$ cat config.mk
export PLATFORM = asap7
export DESIGN_NAME = note_sequencer
export DESIGN_NICKNAME = d
export VERILOG_FILES = /design/src/rtl/note_sequencer.sv
export SDC_FILE = /design/constraint.sdc
export NUM_CORES = 1
export LEC_CHECK = 0
export BUFFER_PORTS_ARGS = -buffer_cell BUFx2_ASAP7_75t_R
export CAP_MARGIN = 20
export CORE_MARGIN = 1.5
export CORE_UTILIZATION = 35
export CORNER = BC
export CTS_CLUSTER_SIZE = 12
export DETAILED_ROUTE_END_ITERATION = 8
export PLACE_DENSITY = 0.66
export REMOVE_ABC_BUFFERS = 1
export SLEW_MARGIN = 20
export SYNTH_ARGS = -nofsm -noshare
export SYNTH_HDL_FRONTEND = slang
export SYNTH_SLANG_ARGS = --single-unit
$ cat constraint.sdc
# times in ps, capacitances in fF
create_clock -name i_clk -period 400 [get_ports i_clk]
set_input_delay 20 -clock i_clk [delete_from_list [all_inputs] [get_ports i_clk]]
set_output_delay 20 -clock i_clk [all_outputs]
set_load 0.5 [all_outputs]
$ cat src/rtl/note_sequencer.sv
// Pattern sequencer: fetches {note,len} words from a 1-cycle ROM and plays them on a tick/unit timebase.
// Start-to-note latency 3 cycles, 2 cycles between notes, no backpressure; NOTE_SEQ_VIBRATO_EN adds a vibrato phase counter.
module note_sequencer #(
    parameter int CLOCKS_PER_TICK = 415_667,
    parameter int TICKS_PER_UNIT  = 5,
    parameter int ADDR_WIDTH      = 4,
    parameter int NOTE_WIDTH      = 6,
    parameter int LEN_WIDTH       = 5,
    parameter int ENV_WIDTH       = 9,
    parameter int ENV_STEP        = 2,
    parameter int ENV_MAX         = 30
) (
    input  logic                            i_clk,
    input  logic                            i_rst_n,
    input  logic                            i_start,
    input  logic                            i_stop,
    input  logic                            i_loop,
    input  logic [ADDR_WIDTH-1:0]           i_end_addr,
    output logic [ADDR_WIDTH-1:0]           o_pat_addr,
    input  logic [NOTE_WIDTH+LEN_WIDTH-1:0] i_pat_data,
    output logic [NOTE_WIDTH-1:0]           o_note,
    output logic                            o_new_note,
    output logic [ENV_WIDTH-1:0]            o_envelope,
    output logic [2:0]                      o_vibrato_index,
    output logic                            o_busy,
    output logic                            o_done,
    output logic                            o_tick
);

    localparam int TW = (CLOCKS_PER_TICK > 1) ? $clog2(CLOCKS_PER_TICK) : 1;
    localparam int UW = (TICKS_PER_UNIT > 1) ? $clog2(TICKS_PER_UNIT) : 1;

    typedef enum logic [2:0] {S_IDLE, S_FETCH, S_LOAD, S_PLAY, S_DONE} state_t;

    state_t                  state_q;
    logic [TW-1:0]           tick_cnt_q, tick_cnt_d;
    logic                    tick_q, tick_wrap;
    logic [UW-1:0]           unit_cnt_q;
    logic                    unit_wrap, unit_pulse;
    logic [ADDR_WIDTH-1:0]   addr_q;
    logic [NOTE_WIDTH-1:0]   note_q;
    logic [LEN_WIDTH-1:0]    len_q, dur_q;
    logic [ENV_WIDTH-1:0]    env_q, env_d;
    logic [ENV_WIDTH:0]      env_sum;
    logic                    new_note_q, busy_q, done_q;

    always_comb begin
        tick_wrap  = (tick_cnt_q == TW'(CLOCKS_PER_TICK - 1));
        tick_cnt_d = tick_wrap ? '0 : tick_cnt_q + TW'(1);
        unit_wrap  = (unit_cnt_q == UW'(TICKS_PER_UNIT - 1));
        unit_pulse = (state_q == S_PLAY) && tick_q && unit_wrap;
        // one extra bit so the saturation compare cannot be fooled by overflow
        env_sum    = {1'b0, env_q} + (ENV_WIDTH+1)'(ENV_STEP);
        env_d      = (env_sum > (ENV_WIDTH+1)'(ENV_MAX)) ? ENV_WIDTH'(ENV_MAX) : env_sum[ENV_WIDTH-1:0];
    end

    always_ff @(posedge i_clk) begin
        if (!i_rst_n) begin
            tick_cnt_q <= '0;
            tick_q     <= 1'b0;
        end else begin
            tick_cnt_q <= tick_cnt_d;
            tick_q     <= tick_wrap;
        end
    end

    always_ff @(posedge i_clk) begin
        if (!i_rst_n) begin
            state_q    <= S_IDLE;
            unit_cnt_q <= '0;
            addr_q     <= '0;
            note_q     <= '0;
            len_q      <= '0;
            dur_q      <= '0;
            env_q      <= '0;
            new_note_q <= 1'b0;
            busy_q     <= 1'b0;
            done_q     <= 1'b0;
        end else begin
            new_note_q <= 1'b0;
            done_q     <= 1'b0;
            if (i_stop) begin
                state_q <= S_IDLE;
                note_q  <= '0;
                env_q   <= '0;
                busy_q  <= 1'b0;
            end else begin
                case (state_q)
                    S_IDLE: begin
                        if (i_start) begin
                            addr_q  <= '0;
                            busy_q  <= 1'b1;
                            state_q <= S_FETCH;
                        end
                    end
                    S_FETCH: state_q <= S_LOAD;
                    S_LOAD: begin
                        note_q     <= i_pat_data[NOTE_WIDTH+LEN_WIDTH-1:LEN_WIDTH];
                        len_q      <= i_pat_data[LEN_WIDTH-1:0];
                        dur_q      <= '0;
                        unit_cnt_q <= '0;
                        env_q      <= '0;
                        new_note_q <= 1'b1;
                        state_q    <= S_PLAY;
                    end
                    S_PLAY: begin
                        if (tick_q) begin
                            env_q      <= env_d;
                            unit_cnt_q <= unit_wrap ? '0 : unit_cnt_q + UW'(1);
                        end
                        if (unit_pulse) begin
                            if (dur_q != len_q) begin
                                dur_q <= dur_q + LEN_WIDTH'(1);
                            end else if (addr_q != i_end_addr) begin
                                addr_q  <= addr_q + ADDR_WIDTH'(1);
                                state_q <= S_FETCH;
                            end else if (i_loop) begin
                                addr_q  <= '0;
                                state_q <= S_FETCH;
                            end else begin
                                state_q <= S_DONE;
                            end
                        end
                    end
                    S_DONE: begin
                        done_q  <= 1'b1;
                        note_q  <= '0;
                        env_q   <= '0;
                        busy_q  <= 1'b0;
                        state_q <= S_IDLE;
                    end
                    default: state_q <= S_IDLE;
                endcase
            end
        end
    end

`ifdef NOTE_SEQ_VIBRATO_EN
    logic [2:0] vib_q;

    always_ff @(posedge i_clk) begin
        if (!i_rst_n || i_stop || state_q == S_LOAD) begin
            vib_q <= '0;
        end else if (state_q == S_PLAY && tick_q) begin
            vib_q <= vib_q + 3'd1;
        end
    end

    assign o_vibrato_index = vib_q;
`else
    assign o_vibrato_index = 3'd0;
`endif

    assign o_pat_addr = addr_q;
    assign o_note     = note_q;
    assign o_new_note = new_note_q;
    assign o_envelope = env_q;
    assign o_busy     = busy_q;
    assign o_done     = done_q;
    assign o_tick     = tick_q;

endmodule
==> run_results.csv, run 1 <==
group,metric,value,unit
power_and_ir_drop,p_leak,28.21,nW
timing,whs,4.735,ps
floorplan,initial_core_util,35.83,%
synthesis,syn_inst,316,
power_and_ir_drop,clkPwrFrac,30.2,%
worst_setup_path,crit_path_start,"tick_cnt_q[0]",
synthesis,syn_area,40.55,sq um
synthesis,synthTopCellsByCount,"DFFHQNx1 (53), INVx1 (35), AND3x1 (26)",
timing,finalHoldViolCount,0,
grt,grt_pass1_wl,1202,microns
synthesis,yosysUniqueCellTypes,32,
worst_setup_path,regToRegSetupSlack,169,ps
synthesis,synth_most_common_cell,"DFFHQNx1",
worst_setup_path,cp_max_fo,9,
clock_network,clock_path_buffers,2,
clock_network,htree_levels,2,
finish,layout.nets,383,
clock_network,clk_pin_slew,23,ps
grt,grt_pass1_vias,2660,
detailed_routing,wl_m3,340,microns
grt,grtUsagem3,8.746,%
grt,overflow,0,
detailed_routing,wl_per_cell,1.645,microns
timing,fin_crit,231.3,ps
synthesis,ys_seq_elements,53,
power_and_ir_drop,ir_drop,3981,uV
detailed_routing,drt_first_pass_iters,2,
worst_setup_path,cp_num_buf_inv,0,
floorplan,die_x,13.76,microns
worst_setup_path,worstSetupEndpoint,"tick_cnt_q[18]",
timing,finalSetupViolCount,0,
floorplan,core_area,113.2,sq um
finish,syn_to_final_growth,14.02,%
timing,fmax,4323,MHz
worst_setup_path,max_stage_delay,54,ps
grt,top_usage_layer,"M2",
detailed_routing,initialDrtViolationCount,63,
power_and_ir_drop,p_switching,87.35,uW
detailed_routing,viasPerCell,6.529,
worst_setup_path,critPathMostFrequentCell,"OR4x1",
power_and_ir_drop,power-per-cell-area,7459,nW/um^2
power_and_ir_drop,pwr-share-comb,10.4,%
detailed_routing,wl_m2,313,microns
timing,tns,0,ps
synthesis,ys.flop_type,"DFFHQNx1",
placement,gp_congestion,0.4995,
detailed_routing,ant_nets,0,
detailed_routing,via_count,2886,
synthesis,yosys_warnings,1,
grt,grt_max_degree,29,
clock_network,cts.sinks,53,
timing,skew,3.005,ps
timing,drv_slew,0,
timing,setup_slack,168.7,ps
timing,fin_crit_sh,57.84,%
synthesis,synth_top_area_cell,"DFFHQNx1",
worst_setup_path,reg2reg_to,"tick_cnt_q[18]",
finish,drive_gt1_share,35.71,%
synthesis,avgSynthCellArea,0.1283,sq um
min_path,whs_path_depth,3,
grt,use_m2,10.65,%
worst_setup_path,cp_slowest_cell,"DFFHQNx1",
clock_network,cts_buffers,5,
floorplan,dieArea,189.4,sq um
clock_network,clock_latency,45,ps
placement,hpwl,544.8,microns
synthesis,synth_area_leaders,"DFFHQNx1 (38%), AND3x1 (5.6%), NAND2x1 (5.4%), INVx1 (3.8%), XOR2x2 (3.6%)",
detailed_routing,wl_m4,54,microns
placement,portBuffers,37,
power_and_ir_drop,seqPwrFrac,59.5,%
worst_setup_path,endpoint_kind,"flop",
timing,grt_setup_unrepaired,"no",
detailed_routing,routed_wl,727,microns
worst_setup_path,cp.arrival,272,ps
finish,num_antenna_cells,0,
power_and_ir_drop,p_int,257.5,uW
worst_setup_path,crit_required,440,ps
timing,tightest_slew,74.15,ps
finish,design_area,46.23,sq um
worst_setup_path,reg2regPathDepth,5,
worst_setup_path,r2r_start,"tick_cnt_q[0]",
worst_setup_path,cp.depth,5,
clock_network,cts_tree,"done",
grt,grt_use_total,4.629,%
floorplan,rows,39,
worst_setup_path,path_cells,"OR5x1 > OR4x1 > OR4x1 > XOR2x2 > AND2x2",
placement,place_ws,164.7,ps
power_and_ir_drop,switching_share,25.33,%
floorplan,dieHeight,13.76,microns
worst_setup_path,worstSetupPathType,"flop to flop",
synthesis,synth_top_cell_area_share,38.12,%
clock_network,postCtsSetupBuffers,0,
placement,place_area,44.24,sq um
outcome,status,"completed",
detailed_routing,route.detailed.drc,0,
clock_network,root_buffer,"BUFx4",
worst_setup_path,start_kind,"flop",
synthesis,synth-async-reset-ratio,0,%
min_path,hold_class,"primary input to flop",
grt,grt_util_m4,1.970,%
synthesis,ys_seq_area_share,38.12,%
timing,timing.slew.headroom,76.83,%
floorplan,ios,46,
job,maxCapViolCount,0,
worst_setup_path,crit_family,"simple AND/OR/NAND/NOR gates",
## timing repair
action                                 CTS  global route
hold buffers                            17             0
endpoints found under the hold margin   11             0
gates resized for setup                  0             0
## logic make-up (layout without fill, tap and decap cells)
logic type,count (synthesis),after routing,share of synthesized area [%]
flip-flops,53,53,38.12
XOR/XNOR,16,16,6.365
buffers and inverters,56,97,7.695
other,1,8,0.1079
AO/OA/AOI/OAI,61,61,17.98
AND/OR/NAND/NOR,129,129,29.74
## power by group through the flow
stage	Clock, mW	Combinational, mW	Sequential [mW]
detailed placement	0	0.0320	0.213
global placement	0	0.0320	0.213
global route	0.112	0.0377	0.205
CTS	0.107	0.0357	0.205
finish	0.104	0.0357	0.205
floorplan	0	0.0232	0.213
## worst register-to-register path: stages (launching register included)
cell	delay, ps
DFFHQNx1	54
OR5x1	47
OR4x1	50
OR4x1	36
XOR2x2	26
AND2x2	14
## metal layers
| layer | part of all wire (%) | up-vias |
|---|---|---|
| M1 | - | 1182 |
| M2 | 43 | 1566 |
| M3 | 47 | 115 |
| M4 | 7.4 | 23 |
| M5 | 2.6 | 0 |
| M6 | 0 | 0 |
| M7 | 0 | - |
## final cells by class
class                           instances  area [sq um]
Fill cell                             557         66.92
Tie cell                                8        0.3499
Clock inverter                          2        0.1750
Inverter                               35         1.531
Sequential cell                        53         15.45
Tap cell                               78         2.274
Multi-Input combinational cell        206         21.93
Clock buffer                            6        0.5832
Timing Repair Buffer                   54         3.937
## flip-flops by register name, summed over array words and instances, names as in the netlist
signal / flops
o_envelope: 4
o_done: 1
state_q: 3
o_busy: 1
o_tick: 1
len_q: 5
tick_cnt_q: 19
unit_cnt_q: 3
o_pat_addr: 4
dur_q: 5
o_new_note: 1
o_note: 6
## cell usage in the layout (no fill, tap or decap), types with 9 or more instances in the layout
cell type and count:
INVx1 35, XOR2x2 9, OR3x1 15, OA211x2 12, DFFHQNx1 53, OR4x1 12
OA21x2 14, NAND2x1 25, NOR2x1 11, BUFx2 55, AND3x1 26, AND2x2 14
## metrics by stage
stage / cells / total power, mW / utilization, %
2_1_floorplan: 302 / 0.2361 / -
3_3_place_gp: 417 / 0.2451 / 39.09
3_5_place_dp: 417 / 0.2453 / 39.09
4_1_cts: 442 / 0.3476 / 40.86
5_1_grt: 442 / 0.3551 / 40.86
6_report: 442 / 0.3448 / 40.86
## worst min-delay path by stage
stage	slack (ps)	endpoint	startpoint
floorplan	19	tick_cnt_q[12]	i_rst_n
global placement	36	o_note[1]	i_pat_data[6]
detailed placement	36	o_note[3]	i_pat_data[8]
CTS	4	len_q[2]	i_pat_data[2]
global route	3	len_q[2]	i_pat_data[2]
finish	5	len_q[0]	i_pat_data[0]
Note: power is estimated with default switching activity, not from simulation.
==> run 2, diff against run 1 <==
Settings changed: PLACE_DENSITY 0.66 to 0.68.
Clock period 400 ps to 210 ps, I/O delays scaled along.
==> run_results.csv, run 2 (synthesis results as in run 1) <==
group,metric,value,unit
outcome,status,"finished with violations",
outcome,failed_checks,"negative hold slack",
worst_setup_path,reg2reg_to,"tick_cnt_q[10]",
finish,num_antenna_cells,0,
worst_setup_path,endpoint_kind,"flop",
floorplan,rows,39,
clock_network,post_cts_resize_count,0,
grt,grt_pass1_vias,2862,
detailed_routing,wl_per_cell,1.572,microns
floorplan,dieHeight,13.76,microns
detailed_routing,wl_m2,304,microns
placement,portBuffers,37,
floorplan,initial_core_util,35.83,%
power_and_ir_drop,p_leak,32.07,nW
timing,fmax,5067,MHz
floorplan,die_x,13.76,microns
detailed_routing,routed_wl,745,microns
power_and_ir_drop,p_total,665.8,uW
timing,finalSetupViolCount,0,
timing,whs,-0.2022,ps
clock_network,cts.sinks,53,
timing,finalHoldViolCount,2,
detailed_routing,via_count,2999,
clock_network,htree_levels,2,
timing,tightest_slew,57.10,ps
finish,final_cell_mix,"BUFx2 (61), DFFHQNx1 (53), INVx1 (35)",
grt,use_m2,11.00,%
grt,grt_use_total,4.856,%
grt,grt_util_m4,1.723,%
placement,hpwl,575.9,microns
power_and_ir_drop,ir_drop,6670,uV
detailed_routing,drt_first_pass_iters,3,
grt,overflow,0,
finish,design_area,48.95,sq um
clock_network,cts_buffers,5,
clock_network,hold_buffers,23,
timing,grt_setup_unrepaired,"no",
worst_setup_path,reg2regPathDepth,6,
finish,largest_reg_flops,19,
floorplan,core_area,113.2,sq um
job,maxCapViolCount,0,
finish,mostFrequentLayoutCell,"BUFx2",
detailed_routing,ant_nets,0,
floorplan,dieArea,189.4,sq um
placement,place_area,46.51,sq um
timing,timing.slew.headroom,82.16,%
grt,grt_max_degree,18,
grt,top_usage_layer,"M2",
clock_network,postCtsSetupBuffers,0,
timing,tns,0,ps
detailed_routing,viasPerCell,6.327,
floorplan,ios,46,
power_and_ir_drop,power-per-cell-area,13600,nW/um^2
min_path,hold_class,"primary input to flop",
clock_network,root_buffer,"BUFx4",
worst_setup_path,worstSetupEndpoint,"tick_cnt_q[10]",
timing,fin_crit,197.3,ps
timing,setup_slack,12.66,ps
clock_network,clock_latency,45,ps
worst_setup_path,regToRegSetupSlack,13,ps
placement,place_ws,10.51,ps
timing,fin_crit_sh,93.97,%
finish,regMostFlops,"tick_cnt_q",
worst_setup_path,start_kind,"flop",
timing,skew,3.181,ps
detailed_routing,wl_m4,61,microns
worst_setup_path,worstSetupPathType,"flop to flop",
min_path,whs_path_depth,3,
worst_setup_path,r2r_start,"tick_cnt_q[4]",
clock_network,clock_path_buffers,2,
detailed_routing,route.detailed.drc,0,
clock_network,cts_tree,"done",
grt,grtUsagem3,9.561,%
finish,nFillCells,550,
worst_setup_path,crit_required,247,ps
detailed_routing,initialDrtViolationCount,39,
detailed_routing,wl_m3,356,microns
clock_network,clk_pin_slew,23,ps
worst_setup_path,cp.arrival,235,ps
placement,gp_congestion,0.5103,
grt,grt_pass1_wl,1259,microns
finish,syn_to_final_growth,20.71,%
worst_setup_path,crit_path_start,"tick_cnt_q[4]",
finish,drive_gt1_share,40.91,%
worst_setup_path,cp_max_fo,8,
finish,layout.nets,415,
timing,drv_slew,0,
run 2: changes by cell type in the layout (fill, tap and decap cells not counted), sizes merged:
cell / change
BUF: +32
run 2: routing by layer:
metal  vias up  share of wire, %
M7           -                 0
M6           0                 0
M5           0               3.1
M4          27               8.2
M3         136                48
M2        1591                41
M1        1245                 -
run 2: cell type report:
class | count | area [sq um] | area share, %
multi-input combinational | 206 | 21.93 | 44.80
sequential | 53 | 15.45 | 31.58
timing repair buffer | 86 | 6.648 | 13.58
tap | 78 | 2.274 | 4.647
inverter | 35 | 1.531 | 3.128
clock buffer | 6 | 0.5832 | 1.192
tie | 8 | 0.3499 | 0.7149
clock inverter | 2 | 0.1750 | 0.3575
run 2: metrics by stage:
stage	instances	utilization [%]
floorplan	302	-
detailed placement	443	41.10
global route	474	43.25
CTS	474	43.25
finish	474	43.25
global placement	443	41.10
run 2: worst max-delay path, cell delays in order (launching register included):
cell	delay [ps]
DFFHQNx1	45
OR5x1	40
OR4x1	31
BUFx3	20
OR3x1	26
NAND2x1	9
AND3x1	18
run 2: report_power, final:
part           leakage (nW)  internal, mW  switching (mW)
clock                 0.554        0.0705           0.129
combinational          22.8        0.0422          0.0365
sequential             8.72         0.384         0.00363
total                  32.1         0.497           0.169
run 2: worst min path at each step:
stage                        startpoint        endpoint
after global routing      i_pat_data[9]       o_note[4]
after detailed placement  i_pat_data[6]       o_note[1]
after CTS                       i_rst_n  tick_cnt_q[12]
final                           i_rst_n   tick_cnt_q[1]
after floorplan                 i_rst_n  tick_cnt_q[12]
after global placement    i_pat_data[9]       o_note[4]
==> run 3, diff against run 2 <==
Settings changed: CTS_CLUSTER_DIAMETER set to 50, MAX_ROUTING_LAYER set to M5.
==> run_results.csv, run 3 (synthesis results as in run 1) <==
group,metric,value,unit
floorplan,rows,39,
grt,grt_use_total,6.202,%
floorplan,initial_core_util,35.83,%
detailed_routing,via_count,2945,
power_and_ir_drop,switching_share,25.05,%
finish,nFillCells,560,
worst_setup_path,cp_max_fo,8,
floorplan,dieHeight,13.76,microns
timing,tns,0,ps
power_and_ir_drop,p_switching,166.0,uW
worst_setup_path,regToRegSetupSlack,13,ps
worst_setup_path,reg2reg_to,"tick_cnt_q[10]",
timing,timing.slew.headroom,84.51,%
worst_setup_path,r2r_start,"tick_cnt_q[4]",
worst_setup_path,crit_required,247,ps
detailed_routing,drt_first_pass_iters,2,
clock_network,cts.sinks,53,
timing,skew,3.211,ps
finish,mostFrequentLayoutCell,"BUFx2",
worst_setup_path,endpoint_kind,"flop",
power_and_ir_drop,seqPwrFrac,58.5,%
timing,tightest_slew,49.55,ps
power_and_ir_drop,power-per-cell-area,13540,nW/um^2
finish,num_antenna_cells,0,
power_and_ir_drop,ir_drop,4801,uV
power_and_ir_drop,clkPwrFrac,29.6,%
grt,grt_pass1_vias,2824,
clock_network,htree_levels,2,
outcome,status,"completed",
placement,gp_congestion,0.5324,
min_path,hold_class,"primary input to flop",
finish,register_area,15.45,sq um
timing,grt_setup_unrepaired,"no",
timing,fin_crit_sh,93.94,%
clock_network,root_buffer,"BUFx4",
grt,grt_pass1_wl,1237,microns
finish,layout.nets,415,
placement,place_inst,443,
job,maxCapViolCount,0,
clock_network,postCtsSetupBuffers,0,
finish,largest_reg_flops,19,
finish,syn_to_final_growth,20.71,%
detailed_routing,wl_per_cell,1.568,microns
timing,drv_slew,0,
grt,grt_max_degree,18,
detailed_routing,viasPerCell,6.213,
placement,portBuffers,37,
worst_setup_path,start_kind,"flop",
timing,finalHoldViolCount,0,
clock_network,clock_latency,45,ps
finish,final_cell_mix,"BUFx2 (61), DFFHQNx1 (53), INVx1 (35)",
clock_network,post_cts_resize_count,0,
grt,overflow,0,
power_and_ir_drop,p_leak,32.07,nW
min_path,hold_start,"i_rst_n",
timing,fin_crit,197.3,ps
timing,fmax,5069,MHz
worst_setup_path,cp.arrival,234,ps
finish,regMostFlops,"tick_cnt_q",
floorplan,dieArea,189.4,sq um
power_and_ir_drop,pwr-share-comb,11.9,%
placement,place_ws,10.86,ps
floorplan,core_area,113.2,sq um
min_path,whs_path_depth,3,
finish,drive_gt1_share,40.91,%
timing,setup_slack,12.74,ps
detailed_routing,routed_wl,743,microns
finish,multiInputGateArea,21.93,sq um
clock_network,cts_tree,"done",
finish,final_cells,474,
floorplan,ios,46,
placement,hpwl,574.3,microns
power_and_ir_drop,p_int,496.7,uW
detailed_routing,initialDrtViolationCount,48,
clock_network,cts_buffers,5,
timing,finalSetupViolCount,0,
min_path,hold_end,"tick_cnt_q[1]",
detailed_routing,ant_nets,0,
worst_setup_path,worstSetupPathType,"flop to flop",
clock_network,clk_pin_slew,23,ps
worst_setup_path,reg2regPathDepth,6,
detailed_routing,route.detailed.drc,0,
clock_network,clock_path_buffers,2,
floorplan,die_x,13.76,microns
[run 3: cell counts in the layout (fill, tap and decap cells not counted)]
No cell type changed its count.
[run 3: what timing repair did]
action,in CTS,in global routing
hold endpoints to repair,21,0
hold buffers,23,0
setup endpoints to repair,0,0
[run 3: area by class of cell]
cell class / instances / share of cell area, %
clock buffers: 6 / 1.192
clock inverters: 2 / 0.3575
inverters: 35 / 3.128
multi-input cells: 206 / 44.80
flip-flops and latches: 53 / 31.58
well taps: 78 / 4.647
tie cells: 8 / 0.7149
repair buffers: 86 / 13.58
[run 3: how the worst max path moves through the flow]
stage	from	end	slack, ps	cells past startpoint
after floorplan	tick_cnt_q[0]	tick_cnt_q[18]	-15	5
after global placement	tick_cnt_q[4]	tick_cnt_q[14]	12	5
after detailed placement	tick_cnt_q[4]	tick_cnt_q[14]	11	5
after CTS	tick_cnt_q[4]	tick_cnt_q[10]	14	6
after global routing	tick_cnt_q[4]	tick_cnt_q[10]	9	6
final	tick_cnt_q[4]	tick_cnt_q[10]	13	6
[run 3: critical path, cell delays in order, from the launching register on]
cell and delay, ps:
DFFHQNx1 45, OR5x1 40, OR4x1 31, BUFx3 20, OR3x1 25, NAND2x1 9, AND3x1 18
[run 3: through the flow]
stage	cell area [sq um]	hold slack, ps	utilization [%]	power, mW
finish	48.95	1.049	43.25	0.6627
floorplan	39.26	9.962	-	0.4497
global placement	46.51	26.66	41.10	0.4724
CTS	48.95	0.9996	43.25	0.6689
global route	48.95	0.2041	43.25	0.6829
detailed placement	46.51	26.92	41.10	0.4727
[run 3: power by group through the flow]
| stage | Clock (mW) | Combinational (mW) | Sequential [mW] |
|---|---|---|---|
| floorplan | 0 | 0.0441 | 0.406 |
| global placement | 0 | 0.0689 | 0.403 |
| detailed placement | 0 | 0.0692 | 0.403 |
| CTS | 0.202 | 0.0788 | 0.388 |
| global route | 0.212 | 0.0831 | 0.388 |
| finish | 0.196 | 0.0788 | 0.388 |
[run 3: per-layer routing]
metal  global-route usage (%)  wire (microns)  vias up
M1                          -               -     1246
M2                      11.34             315     1546
M3                      9.154             350      124
M4                      1.313              50       29
M5                      1.432              26        0
M6                          -               0        0
M7                          -               0        -
